This design was run with a modified .lib file in place of the original IHP SG13G2 PDK's. Gate delays, capacitances and power were changed (see the excerpt below), so these are not the results of the original IHP SG13G2. The PDK's .lef, .gds and wire RC files are unchanged.

**src/rtl/program_loader.sv**
```systemverilog
// Framed byte-stream loader: 4-byte header (addr, len), payload written to memory, then the
// load address into the reset vector. Optional checksum byte after payload: LOADER_CHECKSUM_EN.
module program_loader #(
  parameter logic [15:0] VEC_ADDR = 16'hFFFC
) (
  input  logic        clk,
  input  logic        rst_n,
  input  logic        start,
  input  logic        abort,
  input  logic [7:0]  in_data,
  input  logic        in_valid,
  output logic        in_ready,
  output logic [15:0] mem_address,
  output logic [7:0]  mem_data,
  output logic        mem_write,
  output logic        cpu_hold,
  output logic        busy,
  output logic        done,
  output logic        error
);

  localparam logic [2:0] ST_IDLE = 3'd0;
  localparam logic [2:0] ST_HDR  = 3'd1;
  localparam logic [2:0] ST_DATA = 3'd2;
  localparam logic [2:0] ST_VLO  = 3'd4;
  localparam logic [2:0] ST_VHI  = 3'd5;
  localparam logic [2:0] ST_FIN  = 3'd6;
`ifdef LOADER_CHECKSUM_EN
  localparam logic [2:0] ST_CSUM = 3'd3;
  localparam logic [2:0] ST_POST = ST_CSUM;
`else
  localparam logic [2:0] ST_POST = ST_VLO;
`endif

  logic [2:0]  state_q, state_d;
  logic [1:0]  hcnt_q, hcnt_d;
  logic        done_q, done_d;
  logic        error_q, error_d;
  logic        wr_q, wr_d;
  logic [15:0] maddr_q, maddr_d;
  logic [7:0]  mdata_q, mdata_d;
  logic [15:0] addr_q, addr_d;
  logic [7:0]  lenlo_q, lenlo_d;
  logic [15:0] ptr_q, ptr_d;
  logic [15:0] cnt_q, cnt_d;
`ifdef LOADER_CHECKSUM_EN
  logic [7:0]  sum_q, sum_d;
`endif
  logic        xfer;

`ifdef LOADER_CHECKSUM_EN
  assign in_ready = (state_q == ST_HDR) || (state_q == ST_DATA) || (state_q == ST_CSUM);
`else
  assign in_ready = (state_q == ST_HDR) || (state_q == ST_DATA);
`endif
  assign busy        = (state_q != ST_IDLE);
  assign cpu_hold    = busy;
  assign done        = done_q;
  assign error       = error_q;
  assign mem_write   = wr_q;
  assign mem_address = maddr_q;
  assign mem_data    = mdata_q;
  assign xfer        = in_valid && in_ready;

  always_comb begin
    state_d = state_q;
    hcnt_d  = hcnt_q;
    done_d  = done_q;
    error_d = error_q;
    wr_d    = 1'b0;
    maddr_d = maddr_q;
    mdata_d = mdata_q;
    addr_d  = addr_q;
    lenlo_d = lenlo_q;
    ptr_d   = ptr_q;
    cnt_d   = cnt_q;
`ifdef LOADER_CHECKSUM_EN
    sum_d   = sum_q;
`endif
    case (state_q)
      ST_IDLE: begin
        if (start) begin
          state_d = ST_HDR;
          hcnt_d  = 2'd0;
          done_d  = 1'b0;
          error_d = 1'b0;
`ifdef LOADER_CHECKSUM_EN
          sum_d   = 8'h00;
`endif
        end
      end
      ST_HDR: begin
        if (xfer) begin
          hcnt_d = hcnt_q + 2'd1;
          case (hcnt_q)
            2'd0: addr_d[7:0]  = in_data;
            2'd1: addr_d[15:8] = in_data;
            2'd2: lenlo_d      = in_data;
            default: begin
              cnt_d   = {in_data, lenlo_q};
              ptr_d   = addr_q;
              state_d = ({in_data, lenlo_q} == 16'h0000) ? ST_POST : ST_DATA;
            end
          endcase
        end
      end
      ST_DATA: begin
        if (xfer) begin
          wr_d    = 1'b1;
          maddr_d = ptr_q;
          mdata_d = in_data;
          ptr_d   = ptr_q + 16'd1;
          cnt_d   = cnt_q - 16'd1;
`ifdef LOADER_CHECKSUM_EN
          sum_d   = sum_q + in_data;
`endif
          if (cnt_q == 16'd1) state_d = ST_POST;
        end
      end
`ifdef LOADER_CHECKSUM_EN
      ST_CSUM: begin
        if (xfer) begin
          if (in_data == sum_q) begin
            state_d = ST_VLO;
          end else begin
            state_d = ST_IDLE;
            error_d = 1'b1;
          end
        end
      end
`endif
      ST_VLO: begin
        wr_d    = 1'b1;
        maddr_d = VEC_ADDR;
        mdata_d = addr_q[7:0];
        state_d = ST_VHI;
      end
      ST_VHI: begin
        wr_d    = 1'b1;
        maddr_d = VEC_ADDR + 16'd1;
        mdata_d = addr_q[15:8];
        state_d = ST_FIN;
      end
      // FIN keeps the bus held while the high vector byte is being written.
      ST_FIN: begin
        state_d = ST_IDLE;
        done_d  = 1'b1;
      end
      default: state_d = ST_IDLE;
    endcase
    if (abort && (state_q != ST_IDLE)) begin
      state_d = ST_IDLE;
      error_d = 1'b1;
      done_d  = 1'b0;
      wr_d    = 1'b0;
      maddr_d = maddr_q;
      mdata_d = mdata_q;
    end
  end

  always_ff @(posedge clk or negedge rst_n) begin
    if (!rst_n) begin
      state_q <= ST_IDLE;
      hcnt_q  <= 2'd0;
      done_q  <= 1'b0;
      error_q <= 1'b0;
      wr_q    <= 1'b0;
      maddr_q <= 16'h0000;
      mdata_q <= 8'h00;
    end else begin
      state_q <= state_d;
      hcnt_q  <= hcnt_d;
      done_q  <= done_d;
      error_q <= error_d;
      wr_q    <= wr_d;
      maddr_q <= maddr_d;
      mdata_q <= mdata_d;
    end
  end

  // Header/payload bookkeeping is always loaded before use, so it carries no reset.
  always_ff @(posedge clk) begin
    addr_q  <= addr_d;
    lenlo_q <= lenlo_d;
    ptr_q   <= ptr_d;
    cnt_q   <= cnt_d;
`ifdef LOADER_CHECKSUM_EN
    sum_q   <= sum_d;
`endif
  end

endmodule

```
**config.mk**
```make
export PLATFORM = ihp-sg13g2
export DESIGN_NAME = program_loader
export DESIGN_NICKNAME = d
export VERILOG_FILES = /design/src/rtl/program_loader.sv
export SDC_FILE = /design/constraint.sdc
export NUM_CORES = 1
export LEC_CHECK = 0
export ABC_CLOCK_PERIOD_IN_PS = 1700
export BUFFER_PORTS_ARGS = -buffer_cell sg13g2_buf_2
export CAP_MARGIN = 30
export CORE_ASPECT_RATIO = 0.6
export CORE_MARGIN = 20
export CORE_UTILIZATION = 55
export DETAILED_ROUTE_END_ITERATION = 16
export GPL_TIMING_DRIVEN = 0
export HOLD_SLACK_MARGIN = 0.03
export LIB_FILES = /design/modified/sg13g2_stdcell_typ_1p20V_25C.lib
export PLACE_DENSITY_LB_ADDON = 0.1
export SYNTH_ARGS = -nofsm -noshare
export SYNTH_HDL_FRONTEND = slang
export SYNTH_SLANG_ARGS = --single-unit
```
**constraint.sdc**
```tcl
create_clock -name clk -period 1.7 [get_ports clk]
set_input_delay 0.085 -clock clk [delete_from_list [all_inputs] [get_ports clk]]
set_output_delay 0.085 -clock clk [all_outputs]
set_load 0.005 [all_outputs]
```
**ihp-sg13g2_excerpts/config.mk**
```make
# Excerpt of ihp-sg13g2/config.mk
# The design's config.mk overrides what is set with ?=.
export DONT_USE_CELLS += \
sg13g2_lgcp_1 \
sg13g2_sighold \
sg13g2_slgcp_1 \
sg13g2_dfrbp_2
export MIN_ROUTING_LAYER    ?= Metal2
export MAX_ROUTING_LAYER    ?= Metal5
```
**ihp-sg13g2_excerpts/tech.lef**
```lef
# Excerpt of ihp-sg13g2/lef/sg13g2_tech.lef
LAYER Metal1
  TYPE ROUTING ;
  DIRECTION HORIZONTAL ;
  PITCH 0.42 ;
  WIDTH 0.16 ;
END Metal1
LAYER Metal2
  TYPE ROUTING ;
  DIRECTION VERTICAL ;
  PITCH 0.48 ;
  WIDTH 0.20 ;
END Metal2
LAYER Metal3
  TYPE ROUTING ;
  DIRECTION HORIZONTAL ;
  PITCH 0.42 ;
  WIDTH 0.20 ;
END Metal3
LAYER Metal4
  TYPE ROUTING ;
  DIRECTION VERTICAL ;
  PITCH 0.48 ;
  WIDTH 0.20 ;
END Metal4
LAYER Metal5
  TYPE ROUTING ;
  DIRECTION HORIZONTAL ;
  PITCH 0.42 ;
  WIDTH 0.20 ;
END Metal5
# Excerpt of ihp-sg13g2/lef/sg13g2_stdcell.lef
SITE CoreSite
  CLASS CORE ;
  SIZE 0.48 BY 3.78 ;
END CoreSite
```
**ihp-sg13g2_excerpts/setRC.tcl**
```tcl
# Excerpt of ihp-sg13g2/setRC.tcl
# Resistance in kohm and capacitance in pF, per um of wire. Final timing uses extracted values instead.
set_layer_rc -layer Metal2 -resistance 2.53519E-03 -capacitance 1.69121E-04
set_layer_rc -layer Metal3 -resistance 1.54329E-03 -capacitance 1.82832E-04
set_layer_rc -layer Metal4 -resistance 6.31424E-04 -capacitance 1.66454E-04
set_layer_rc -layer Metal5 -resistance 6.84051E-04 -capacitance 8.57431E-05
set_wire_rc -signal -resistance 2.07259E-03 -capacitance 1.73072E-04
set_wire_rc -clock -resistance 2.48603E-03 -capacitance 1.44812E-04
```
**ihp-sg13g2_excerpts/modified/cells.lib**
```liberty
/* Modified .lib (not the original IHP SG13G2 values) */
/* Excerpt of the modified library that the flow read. Cells: for some kinds of gate, the type with
   the most total area after synthesis (run 1). Some cells of the worst setup path after synthesis
   (run 1) are included. Delay tables are given for some arcs of that path, cut to the rows and
   columns near its slews and loads. Of an arc's conditions, only those that set its delay on the
   path are kept. Further tables are examples, with their first few index points only. Everything
   else is left out. */
/* /design/modified/sg13g2_stdcell_typ_1p20V_25C.lib (modified) */
library (sg13g2_stdcell_typ_1p20V_25C) {
  delay_model : table_lookup;
  capacitive_load_unit (1,pf);
  leakage_power_unit : "1pW";
  time_unit : "1ns";
  voltage_unit : "1V";
  nom_voltage : 1.2;
  power_lut_template (POWER_7x7ds1) {
    variable_1 : input_transition_time;
    variable_2 : total_output_net_capacitance;
  }
  lu_table_template (TIMING_DELAY_7x7ds1) {
    variable_1 : input_net_transition;
    variable_2 : total_output_net_capacitance;
  }
  power_lut_template (passive_POWER_7x1ds1) {
    variable_1 : input_transition_time;
  }
  cell (sg13g2_a21oi_1) {
    area : 9.072;
    cell_leakage_power : 108.753;
    pin (Y) {
      direction : "output";
      function : "!((A1*A2)+B1)";
      max_capacitance : 0.3;
      timing () {
        related_pin : "B1";
        timing_sense : negative_unate;
        timing_type : combinational;
        when : "(A1 * !A2)";
        cell_rise (TIMING_DELAY_7x7ds1) {
          index_1 ("0.0186, 0.0966");
          index_2 ("0.001, 0.0234");
          values ( \
            "0.048677, 0.19567", \
            "0.0786216, 0.234431" \
          );
        }
      }
    }
    pin (A1) {
      direction : "input";
      capacitance : 0.00373726;
      rise_capacitance : 0.00370254;
      fall_capacitance : 0.00377198;
    }
    pin (A2) {
      direction : "input";
      capacitance : 0.00378137;
      rise_capacitance : 0.00383882;
      fall_capacitance : 0.00372392;
    }
    pin (B1) {
      direction : "input";
      capacitance : 0.00356908;
      rise_capacitance : 0.00365651;
      fall_capacitance : 0.00348166;
    }
  }
  cell (sg13g2_and2_1) {
    area : 9.072;
    cell_leakage_power : 161.004;
    pin (X) {
      direction : "output";
      function : "(A*B)";
      max_capacitance : 0.3;
    }
    pin (A) {
      direction : "input";
      capacitance : 0.00315277;
      rise_capacitance : 0.00315502;
      fall_capacitance : 0.00315052;
    }
    pin (B) {
      direction : "input";
      capacitance : 0.00314479;
      rise_capacitance : 0.00321098;
      fall_capacitance : 0.0030786;
    }
  }
  cell (sg13g2_and4_1) {
    area : 14.5152;
    pin (X) {
      direction : "output";
      function : "(A*B*C*D)";
      max_capacitance : 0.3;
      timing () {
        related_pin : "B";
        timing_sense : positive_unate;
        timing_type : combinational;
        cell_rise (TIMING_DELAY_7x7ds1) {
          index_1 ("0.0186, 0.0966, 0.174");
          index_2 ("0.001, 0.0234");
          values ( \
            "0.16841, 0.278252", \
            "0.207301, 0.317519", \
            "0.238339, 0.350486" \
          );
        }
      }
      timing () {
        related_pin : "D";
        timing_sense : positive_unate;
        timing_type : combinational;
        cell_rise (TIMING_DELAY_7x7ds1) {
          index_1 ("0.0186, 0.0966");
          index_2 ("0.001, 0.0234");
          values ( \
            "0.184363, 0.29372", \
            "0.221257, 0.331119" \
          );
        }
      }
    }
    pin (A) {
      direction : "input";
      capacitance : 0.00293851;
      rise_capacitance : 0.00292194;
      fall_capacitance : 0.00295509;
    }
    pin (B) {
      direction : "input";
      capacitance : 0.00309478;
      rise_capacitance : 0.00313752;
      fall_capacitance : 0.00305202;
    }
    pin (C) {
      direction : "input";
      capacitance : 0.00308908;
      rise_capacitance : 0.00314336;
      fall_capacitance : 0.00303479;
    }
    pin (D) {
      direction : "input";
      capacitance : 0.00309895;
      rise_capacitance : 0.00316494;
      fall_capacitance : 0.00303294;
    }
  }
  cell (sg13g2_buf_2) {
    area : 9.072;
    cell_leakage_power : 277.764;
    pin (X) {
      direction : "output";
      function : "A";
      max_capacitance : 0.6;
    }
    pin (A) {
      direction : "input";
      capacitance : 0.00275022;
      rise_capacitance : 0.00279615;
      fall_capacitance : 0.0027043;
    }
  }
  cell (sg13g2_buf_4) {
    area : 14.5152;
    pin (X) {
      direction : "output";
      function : "A";
      max_capacitance : 1.2;
      timing () {
        related_pin : "A";
        timing_sense : positive_unate;
        timing_type : combinational;
        cell_rise (TIMING_DELAY_7x7ds1) {
          index_1 ("0.0186, 0.0966");
          index_2 ("0.001, 0.0936");
          values ( \
            "0.0751145, 0.15526", \
            "0.119316, 0.200715" \
          );
        }
      }
    }
    pin (A) {
      direction : "input";
      capacitance : 0.00388726;
      rise_capacitance : 0.00405216;
      fall_capacitance : 0.00372237;
    }
  }
  cell (sg13g2_dfrbpq_1) {
    area : 48.9888;
    cell_leakage_power : 561.568;
    pin (Q) {
      direction : "output";
      function : "IQ";
      max_capacitance : 0.3;
      timing () {
        related_pin : "CLK";
        timing_sense : non_unate;
        timing_type : rising_edge;
        cell_rise (TIMING_DELAY_7x7ds1) {
          index_1 ("0.0186, 0.0966");
          index_2 ("0.001, 0.0234");
          values ( \
            "0.200079, 0.283592", \
            "0.24817, 0.332419" \
          );
        }
      }
    }
    pin (CLK) {
      direction : "input";
      capacitance : 0.00293586;
      rise_capacitance : 0.00314751;
      fall_capacitance : 0.00268893;
      internal_power () {
        rise_power (passive_POWER_7x1ds1) {
          index_1 ("0.0186, 0.0966");
          values ( \
            "0.00883744, 0.0085284" \
          );
        }
      }
    }
    pin (D) {
      direction : "input";
      capacitance : 0.0015048;
      rise_capacitance : 0.0014941;
      fall_capacitance : 0.0015155;
    }
    pin (RESET_B) {
      direction : "input";
      capacitance : 0.00539186;
      rise_capacitance : 0.00540239;
      fall_capacitance : 0.00538308;
    }
    ff (IQ,IQN) {
      clear : "RESET_B'";
      clocked_on : "CLK";
      next_state : "D";
    }
  }
  cell (sg13g2_inv_1) {
    area : 5.4432;
    cell_leakage_power : 68.0435;
    pin (Y) {
      direction : "output";
      function : "!(A)";
      max_capacitance : 0.3;
      timing () {
        related_pin : "A";
        timing_sense : negative_unate;
        timing_type : combinational;
        cell_rise (TIMING_DELAY_7x7ds1) {
          index_1 ("0.0186, 0.0966, 0.174");
          index_2 ("0.001, 0.0234");
          values ( \
            "0.0287906, 0.118856", \
            "0.0557668, 0.178331", \
            "0.069243, 0.225442" \
          );
        }
      }
    }
    pin (A) {
      direction : "input";
      capacitance : 0.00346961;
      rise_capacitance : 0.00353223;
      fall_capacitance : 0.00340701;
    }
  }
  cell (sg13g2_mux2_1) {
    area : 18.144;
    cell_leakage_power : 256.193;
    pin (X) {
      direction : "output";
      function : "(!S*A0)+(S*A1)";
      max_capacitance : 0.3;
      timing () {
        related_pin : "S";
        timing_sense : negative_unate;
        timing_type : combinational;
        when : "(A0 * !A1)";
        cell_fall (TIMING_DELAY_7x7ds1) {
          index_1 ("0.0186, 0.0966");
          index_2 ("0.001, 0.0234");
          values ( \
            "0.139993, 0.206731", \
            "0.173712, 0.240377" \
          );
        }
      }
      internal_power () {
        related_pin : "S";
        rise_power (POWER_7x7ds1) {
          index_1 ("0.0186, 0.0966, 0.174");
          index_2 ("0.001, 0.0234");
          values ( \
            "0.00680758, 0.00709303", \
            "0.00673907, 0.00701005", \
            "0.00671567, 0.00693355" \
          );
        }
      }
    }
    pin (A0) {
      direction : "input";
      capacitance : 0.00372594;
      rise_capacitance : 0.00378283;
      fall_capacitance : 0.00366903;
    }
    pin (A1) {
      direction : "input";
      capacitance : 0.00386538;
      rise_capacitance : 0.00392205;
      fall_capacitance : 0.00380871;
    }
    pin (S) {
      direction : "input";
      capacitance : 0.00676742;
      rise_capacitance : 0.00682943;
      fall_capacitance : 0.0067054;
    }
  }
  cell (sg13g2_nand2_1) {
    area : 7.2576;
    cell_leakage_power : 71.4961;
    pin (Y) {
      direction : "output";
      function : "!(A*B)";
      max_capacitance : 0.3;
      timing () {
        related_pin : "A";
        timing_sense : negative_unate;
        timing_type : combinational;
        cell_rise (TIMING_DELAY_7x7ds1) {
          index_1 ("0.0186, 0.0966");
          index_2 ("0.001, 0.0234, 0.039");
          values ( \
            "0.0272616, 0.104232, 0.156115", \
            "0.0524467, 0.155416, 0.209149" \
          );
        }
      }
    }
    pin (A) {
      direction : "input";
      capacitance : 0.00337654;
      rise_capacitance : 0.00342534;
      fall_capacitance : 0.00332774;
    }
    pin (B) {
      direction : "input";
      capacitance : 0.0034844;
      rise_capacitance : 0.00362236;
      fall_capacitance : 0.00334643;
    }
  }
  cell (sg13g2_nor2_1) {
    area : 7.2576;
    cell_leakage_power : 78.7773;
    pin (Y) {
      direction : "output";
      function : "!(A+B)";
      max_capacitance : 0.3;
      timing () {
        related_pin : "A";
        timing_sense : negative_unate;
        timing_type : combinational;
        cell_rise (TIMING_DELAY_7x7ds1) {
          index_1 ("0.0186, 0.0966, 0.174");
          index_2 ("0.001, 0.0234");
          values ( \
            "0.0390115, 0.160813", \
            "0.0610179, 0.189757", \
            "0.0729752, 0.215012" \
          );
        }
      }
    }
    pin (A) {
      direction : "input";
      capacitance : 0.00343597;
      rise_capacitance : 0.00340376;
      fall_capacitance : 0.00346817;
    }
    pin (B) {
      direction : "input";
      capacitance : 0.00329854;
      rise_capacitance : 0.00338183;
      fall_capacitance : 0.00321523;
    }
  }
  cell (sg13g2_o21ai_1) {
    area : 9.072;
    cell_leakage_power : 236.817;
    pin (Y) {
      direction : "output";
      function : "!((A1+A2)*B1)";
      max_capacitance : 0.3;
      timing () {
        related_pin : "A1";
        timing_sense : negative_unate;
        timing_type : combinational;
        cell_rise (TIMING_DELAY_7x7ds1) {
          index_1 ("0.0186, 0.0966, 0.174");
          index_2 ("0.001, 0.0234, 0.039");
          values ( \
            "0.0929097, 0.310842, 0.460068", \
            "0.132534, 0.355884, 0.505504", \
            "0.158299, 0.394433, 0.544601" \
          );
        }
      }
      internal_power () {
        related_pin : "B1";
        rise_power (POWER_7x7ds1) {
          index_1 ("0.0186, 0.0966");
          index_2 ("0.001, 0.0234");
          values ( \
            "0.00177792, 0.00231708", \
            "0.00161691, 0.00206929" \
          );
        }
      }
    }
    pin (A1) {
      direction : "input";
      capacitance : 0.00316926;
      rise_capacitance : 0.00325633;
      fall_capacitance : 0.00308218;
    }
    pin (A2) {
      direction : "input";
      capacitance : 0.00314016;
      rise_capacitance : 0.00331589;
      fall_capacitance : 0.00296444;
    }
    pin (B1) {
      direction : "input";
      capacitance : 0.00301705;
      rise_capacitance : 0.00310164;
      fall_capacitance : 0.00293246;
    }
  }
  cell (sg13g2_or4_1) {
    area : 14.5152;
    cell_leakage_power : 179.958;
    pin (X) {
      direction : "output";
      function : "(A+B+C+D)";
      max_capacitance : 0.3;
      timing () {
        related_pin : "A";
        timing_sense : positive_unate;
        timing_type : combinational;
        cell_rise (TIMING_DELAY_7x7ds1) {
          index_1 ("0.0186, 0.0966, 0.174");
          index_2 ("0.001, 0.0234");
          values ( \
            "0.0884905, 0.17972", \
            "0.144925, 0.235955", \
            "0.183923, 0.27657" \
          );
        }
      }
    }
    pin (A) {
      direction : "input";
      capacitance : 0.00243258;
      rise_capacitance : 0.00244496;
      fall_capacitance : 0.0024202;
    }
    pin (B) {
      direction : "input";
      capacitance : 0.00234732;
      rise_capacitance : 0.00238032;
      fall_capacitance : 0.00231434;
    }
    pin (C) {
      direction : "input";
      capacitance : 0.00231653;
      rise_capacitance : 0.00236445;
      fall_capacitance : 0.00226861;
    }
    pin (D) {
      direction : "input";
      capacitance : 0.00223935;
      rise_capacitance : 0.00233738;
      fall_capacitance : 0.00214133;
    }
  }
  cell (sg13g2_tiehi) {
    area : 7.2576;
    cell_leakage_power : 76.0666;
    pin (L_HI) {
      direction : "output";
      function : "1";
    }
  }
}
```
The following results are with the modified .lib, not the original.
The excerpt's cells in the synthesized netlist (run 1)
{ "synth_cells_by_type": {"columns": ["cell", "n", "area_um2"], "rows": [
  ["dfrbpq_1", 88, 4311.0],
  ["o21ai_1", 88, 798.3],
  ["mux2_1", 36, 653.2],
  ["a21oi_1", 34, 308.4],
  ["inv_1", 43, 234.1],
  ["nand2_1", 31, 225.0],
  ["nor2_1", 28, 203.2],
  ["buf_2", 19, 172.4],
  ["buf_4", 9, 130.6],
  ["and2_1", 14, 127.0],
  ["and4_1", 7, 101.6],
  ["or4_1", 2, 29.0],
  ["tiehi", 1, 7.3],
  ["other types (22)", 124, 1374.7],
  ["total", 524, 8675.9]
]} }

Slew, load and delay along the worst setup path after synthesis (run 1)
OpenSTA, ideal clock, no wires.
{ "synth_path_start": {"kind": "register -> register", "launch_clock_arrival_ns": 0.0000} }
{ "synth_path_arcs": {"columns": ["cell", "pins", "edge_in_out", "input_transition_ns", "fanout", "output_load_pF", "arc_delay_ns"], "rows": [
  ["dfrbpq_1", "CLK->Q", "rise->rise", 0.0000, 1, 0.0182, 0.2526],
  ["buf_16", "A->X", "rise->rise", 0.1065, 7, 0.0233, 0.1073],
  ["and3_2", "A->X", "rise->rise", 0.0254, 4, 0.0137, 0.1844],
  ["and4_1", "B->X", "rise->rise", 0.0723, 1, 0.0040, 0.2102],
  ["buf_4", "A->X", "rise->rise", 0.0575, 5, 0.0170, 0.1111],
  ["and4_1", "D->X", "rise->rise", 0.0379, 1, 0.0068, 0.2220],
  ["mux2_1", "S->X", "rise->fall", 0.0712, 1, 0.0035, 0.1701],
  ["a21oi_1", "B1->Y", "fall->rise", 0.0382, 1, 0.0015, 0.0595]
]} }
{ "synth_path_end": {"arrival_time_ns": 1.3172, "t_required_ns": 1.5393, "setup_slack_ns": 0.2222} }

The following results are with the modified .lib, not the original.
==> results of run 1 <==
==> area by class of cell <==
type                    instances  area share (%)
flip-flops and latches         88            39.8
repair buffers                 82            8.00
plain buffers                  48            5.37
tie cells                      56            3.75
inverters                      43            2.19
multi-input cells             344            33.3
clock buffers                  25            7.58
==> critical path, cell delays in order, from the launching register on <==
cell and delay, ns:
dfrbpq_1 0.22, buf_4 0.11, nor2_2 0.10, nand2_1 0.09, buf_2 0.12, buf_4 0.13, a21oi_2 0.21, buf_8 0.16
buf_16 0.08, o21ai_1 0.06, o21ai_1 0.18
==> registers in the layout, indices dropped and copies added, names as in the netlist <==
signal	cells
mem_address	16
lenlo_q	8
addr_q	16
error	1
cnt_q	16
mem_data	8
done	1
state_q	3
ptr_q	16
mem_write	1
hcnt_q	2
==> cells in the mapped netlist (all sizes together) (3+ instances only) <==
cell,instances
and2,14
a22oi,15
buf,48
nand2,32
inv,43
dfrbpq,88
o21ai,88
a21o,7
and3,3
nor2,28
nand4,10
nor2b,7
nand3,12
a21oi,36
mux2,36
a221oi,6
nor4,13
nand2b,9
and4,7
nor3,14
==> logic make-up (layout without fill, tap and decap cells) <==
logic type	after synthesis	after routing	synth area share [%]
compound gates	152	152	17.0
buf+inv	91	198	8.87
flops	88	88	49.7
mux	36	36	7.53
other cells	1	56	0.0837
simple gates	156	156	16.8
==> layer usage <==
metal | vias to the layer above | wire length, um | global-route usage, %
Metal1 | 2153 | - | -
Metal2 | 1946 | 8950 | 20.6
Metal3 | 126 | 9910 | 17.1
Metal4 | 6 | 684 | 0.0159
Metal5 | - | 192 | 0.297
==> through the flow <==
| stage | utilization (%) | hold WS [ns] |
|---|---|---|
| finish | 70.9 | 0.0598 |
| detailed placement | 63.0 | 0.296 |
| CTS | 69.4 | 0.0435 |
| floorplan | - | 0.173 |
| global route | 70.9 | 0.0451 |
| global placement | 61.4 | 0.284 |
==> repair_timing <==
| item | in CTS | in global routing |
|---|---|---|
| hold buffers | 2 | 0 |
| setup buffers | 4 | 8 |
| endpoints found under the hold margin | 5 | 0 |
| setup endpoints to repair | 47 | 53 |
| gates resized for setup | 24 | 27 |
| pin swaps | 3 | 13 |
==> worst max path at each step <==
| stage | startpoint | to | slack, ns | cells after the start |
|---|---|---|---|---|
| floorplan | ptr_q[0] | ptr_q[11] | 0.22 | 7 |
| detailed placement | state_q[0] | ptr_q[6] | -0.61 | 10 |
| finish | state_q[2] | ptr_q[0] | 0.04 | 10 |
| global route | state_q[0] | mem_address[15] | -0.02 | 8 |
| CTS | state_q[2] | ptr_q[5] | -0.0004 | 11 |
| global placement | cnt_q[7] | cnt_q[15] | 0.08 | 6 |
==> power by group through the flow <==
| stage | Combinational (mW) | Clock, mW | Sequential [mW] |
|---|---|---|---|
| floorplan | 1.32 | 0 | 3.60 |
| global placement | 1.87 | 0 | 3.75 |
| detailed placement | 1.99 | 0 | 3.77 |
| CTS | 2.06 | 2.07 | 3.75 |
| global route | 2.41 | 2.14 | 3.82 |
| finish | 2.20 | 2.05 | 3.76 |
==> flow_summary.json, run 1 <==
{
  "seq_power_share_pct": 46.9,
  "cts.htree.levels": 4,
  "synth_ff_type": "dfrbpq_1",
  "ff2ff_setup_slack_ns": 0.04,
  "yosysSeqAreaShare_pct": 49.7,
  "vias": 4231,
  "grt_first_pass_wirelength_um": 30100,
  "n_antenna_cell": 0,
  "drive_above_1_share_pct": 18.5,
  "holdPathStages": 2,
  "place_area_um2": 9630,
  "worst_hold_path.endpoint": "lenlo_q[6]",
  "r2r_end": "ptr_q[0]",
  "slew_headroom_pct": 85.6,
  "stdcell_count": 686,
  "layout_commonest_cell": "o21ai_1",
  "p_per_area_nw_per_um2": 739,
  "fp.coreArea_um2": 15300,
  "synth_top_cell_area_share_pct": 49.7,
  "dr.pass1.iters": 4,
  "taps": 0,
  "seq_area_um2": 4320,
  "status": "finished with violations",
  "hold_path.class": "input pin to flip-flop",
  "min_period_over_period_pct": 97.5,
  "finalMaxSlewViolations": 0,
  "grt_usage_pct": 9.44,
  "clockBufferDepth": 2,
  "fmax_mhz": 604,
  "min_from": "in_data[6]",
  "numCtsBuffers": 17,
  "clk_pin_slew_ns": 0.03,
  "drv_fanout": 1,
  "setup_slack_ns": 0.0433,
  "multiInputGateArea_um2": 3610,
  "wl_um": 19700,
  "initial_core_util_pct": 56.8,
  "leakage_nw": 469,
  "numPortBuffers": 34,
  "wl_per_cell_um": 28.8,
  "insertion_delay_ns": 0.33,
  "die_h_um": 137,
  "power.total_mw": 8.01,
  "dp_cells": 647,
  "worstPathRequired_ns": 1.83,
  "worstMarginPinSlew_ns": 0.361,
  "ant_nets": 0,
  "drt-vias-per-instance": 6.17,
  "drcViolationCount": 0,
  "r2r_start": "state_q[2]",
  "antenna_found_initial": 0,
  "critPathKind": "flip-flop to flip-flop",
  "violations": "fanout limit",
  "synth-seq-cells": 88,
  "synth_top_cell_by_area": "dfrbpq_1",
  "die_x_um": 202,
  "dp_slack_ns": -0.608,
  "area_growth_pct": 24.9,
  "fillers": 701,
  "gp_congestion": 0.524,
  "overflow": 0,
  "cts_sinks": 88,
  "initialDrtViolationCount": 198,
  "netSwitchingPower_mw": 2.44,
  "cts_tree": "done",
  "grt_max_degree": 17,
  "syn-cell-area_um2": 8680,
  "hold_viol": 0,
  "ir_worst_vdd_mv": 6.87,
  "synth_area_leaders": "dfrbpq_1 (50%), o21ai_1 (9.2%), mux2_1 (7.5%)",
  "num_rows": 25,
  "p_comb_share_pct": 27.4,
  "endpoint_kind": "flip-flop",
  "drv_cap": 0,
  "final_area_um2": 10800,
  "tns_ns": 0,
  "synthCells": 524,
  "path_max_fanout": 8,
  "pwr-share-clk_pct": 25.6,
  "layout_common_cells": "o21ai_1 (88), dfrbpq_1 (85), buf_2 (67), tiehi (56), buf_1 (43)",
  "start_kind": "flip-flop",
  "grt_pass1_vias": 4352,
  "postSynthAreaPerCell_um2": 16.6,
  "finalWorstPathRequiredPeriod_ns": 1.66,
  "die-area_um2": 27800,
  "yosysWarnings": 1,
  "netlist-cell-type-count": 35,
  "cp.arrival_ns": 1.78,
  "setup_violations": 0,
  "swShare_pct": 30.5,
  "fin_nets": 693,
  "dp_hpwl_um": 15400,
  "finClkSkew_ns": 0.00924,
  "internal-power_mw": 5.57,
  "reg2reg_depth": 10,
  "root_buffer": "buf_8",
  "io_pins": 43
}
Power figures use the tool's default switching activity.
==> inputs of run 2 (changes only) <==
- BUFFER_PORTS_ARGS: -buffer_cell sg13g2_buf_2 -> not set
- DONT_BUFFER_PORTS: not set -> 1
The following results are with the modified .lib, not the original.
==> run 2 against run 1 <==
  * The flow still finishes with violations (fanout limit)
  * Cell count is 3.8% lower
  * Sequential share of layout area is 0.79 points higher
  * Worst setup slack better by 0.015 ns
  * Via count is 2.2% higher
  * First-iteration DRC count is 39% higher
  * Worst hold slack worse by 0.018 ns
  * Clock skew is 0.0039 ns lower
  * Register-to-register slack hardly changed
==> flow_summary.json, run 2 (synthesis gave the netlist of run 1 again) <==
{
  "overflow": 0,
  "insertion_delay_ns": 0.32,
  "antenna_found_initial": 0,
  "clk_pin_slew_ns": 0.03,
  "setup_violations": 0,
  "die_x_um": 202,
  "path_max_fanout": 8,
  "hold_slack_ns": 0.0414,
  "grt_max_degree": 33,
  "cp.arrival_ns": 1.81,
  "root_buffer": "buf_8",
  "holdPathStages": 3,
  "metal3_length_um": 10300,
  "numCtsBuffers": 17,
  "dp_hpwl_um": 14900,
  "start_kind": "flip-flop",
  "layout_common_cells": "o21ai_1 (88), dfrbpq_1 (87), tiehi (56), buf_1 (50), inv_1 (40)",
  "leakage_nw": 486,
  "layout_commonest_cell": "o21ai_1",
  "power.total_mw": 7.86,
  "reg2reg_depth": 9,
  "drive_above_1_share_pct": 14.2,
  "drcViolationCount": 0,
  "wl_metal4_um": 882,
  "rsz0062_at_grt": "yes",
  "initialDrtViolationCount": 275,
  "drt-vias-per-instance": 6.55,
  "clockBufferDepth": 2,
  "finalWorstPathRequiredPeriod_ns": 1.64,
  "area_growth_pct": 22.4,
  "endpoint_kind": "flip-flop",
  "n_antenna_cell": 0,
  "busiest_layer": "Metal2",
  "finClkSkew_ns": 0.00534,
  "place_area_um2": 9290,
  "die_h_um": 137,
  "vias": 4325,
  "ant_nets": 0,
  "r2r_end": "mem_data[7]",
  "wl_metal2_um": 8890,
  "worstMarginPinSlew_ns": 0.382,
  "cts_sinks": 88,
  "worst_hold_path.endpoint": "mem_data[6]",
  "use_metal4_pct": 0.0956,
  "num_rows": 25,
  "drv_fanout": 1,
  "cts.htree.levels": 4,
  "min_period_over_period_pct": 96.6,
  "initial_core_util_pct": 56.8,
  "die-area_um2": 27800,
  "finalMaxSlewViolations": 0,
  "gp_congestion": 0.527,
  "min_from": "in_data[6]",
  "cts_tree": "done",
  "grt_first_pass_wirelength_um": 29800,
  "ff2ff_setup_slack_ns": 0.06,
  "grt_usage_pct": 9.48,
  "hold_path.class": "input pin to flip-flop",
  "drv_cap": 0,
  "grtUsagemetal3_pct": 17.7,
  "violations": "fanout limit",
  "worstPathRequired_ns": 1.87,
  "wl_per_cell_um": 30.6,
  "dr.pass1.iters": 5,
  "taps": 0,
  "numPortBuffers": 0,
  "status": "finished with violations",
  "p_per_area_nw_per_um2": 740,
  "slew_headroom_pct": 84.8,
  "ir_worst_vdd_mv": 9.96,
  "hold_viol": 0,
  "wl_um": 20200,
  "fin_nets": 667,
  "final_area_um2": 10600,
  "grt_pass1_vias": 4257,
  "io_pins": 43,
  "tns_ns": 0,
  "fp.coreArea_um2": 15300,
  "metal2_usage_pct": 20.4,
  "r2r_start": "state_q[1]",
  "critPathKind": "flip-flop to flip-flop",
  "fmax_mhz": 609
}
-- run 2: how the worst max path moves through the flow --
stage	startpoint	to	slack, ns	cells after the start
2_1_floorplan	ptr_q[0]	ptr_q[11]	0.22	7
5_1_grt	state_q[0]	ptr_q[14]	-0.008	9
3_5_place_dp	state_q[0]	ptr_q[6]	-0.59	10
3_3_place_gp	cnt_q[7]	cnt_q[15]	0.08	6
6_report	state_q[1]	mem_data[7]	0.06	9
4_1_cts	state_q[0]	ptr_q[14]	-0.004	9
-- run 2: stage by stage --
step                cells  utilization (%)  setup WS (ns)
floorplan             579                -          0.222
global placement      579             59.4         0.0751
detailed placement    608             60.7         -0.589
CTS                   644             67.5       -0.00356
global route          660             69.5       -0.00832
finish                660             69.5         0.0581
-- run 2: per-layer routing --
layer | up-vias | part of all wire (%)
Metal4 | 6 | 4.4
Metal2 | 2029 | 44
Metal5 | - | 0.75
Metal3 | 175 | 51
Metal1 | 2115 | -
-- run 2: repair_timing --
| item | 4_1_cts | 5_1_grt |
|---|---|---|
| setup buffers | 7 | 11 |
| setup endpoints to repair | 50 | 59 |
| hold buffers | 4 | 0 |
| hold endpoints to repair | 43 | 0 |
| gates resized for setup | 25 | 25 |
| pin swaps | 3 | 15 |
-- run 2: report_power, final --
| group | switching, mW | internal [mW] |
|---|---|---|
| sequential | 0.592 | 3.23 |
| clock | 0.695 | 1.35 |
| combinational | 1.15 | 0.840 |
-- run 2: worst max-delay path, stage by stage (launching register included) --
cell      delay [ns]
dfrbpq_1        0.22
buf_4           0.10
inv_2           0.09
nand2_2         0.10
buf_2           0.11
buf_1           0.17
buf_2           0.15
buf_2           0.16
o21ai_1         0.24
mux2_1          0.14
-- run 2: area by class of cell --
class / count / area [um^2]
multi-input combinational: 344 / 3630
fill: 707 / 4670
clock buffer: 25 / 822
inverter: 43 / 240
sequential: 88 / 4310
tie: 56 / 406
timing repair buffer: 56 / 637
buffer: 48 / 573
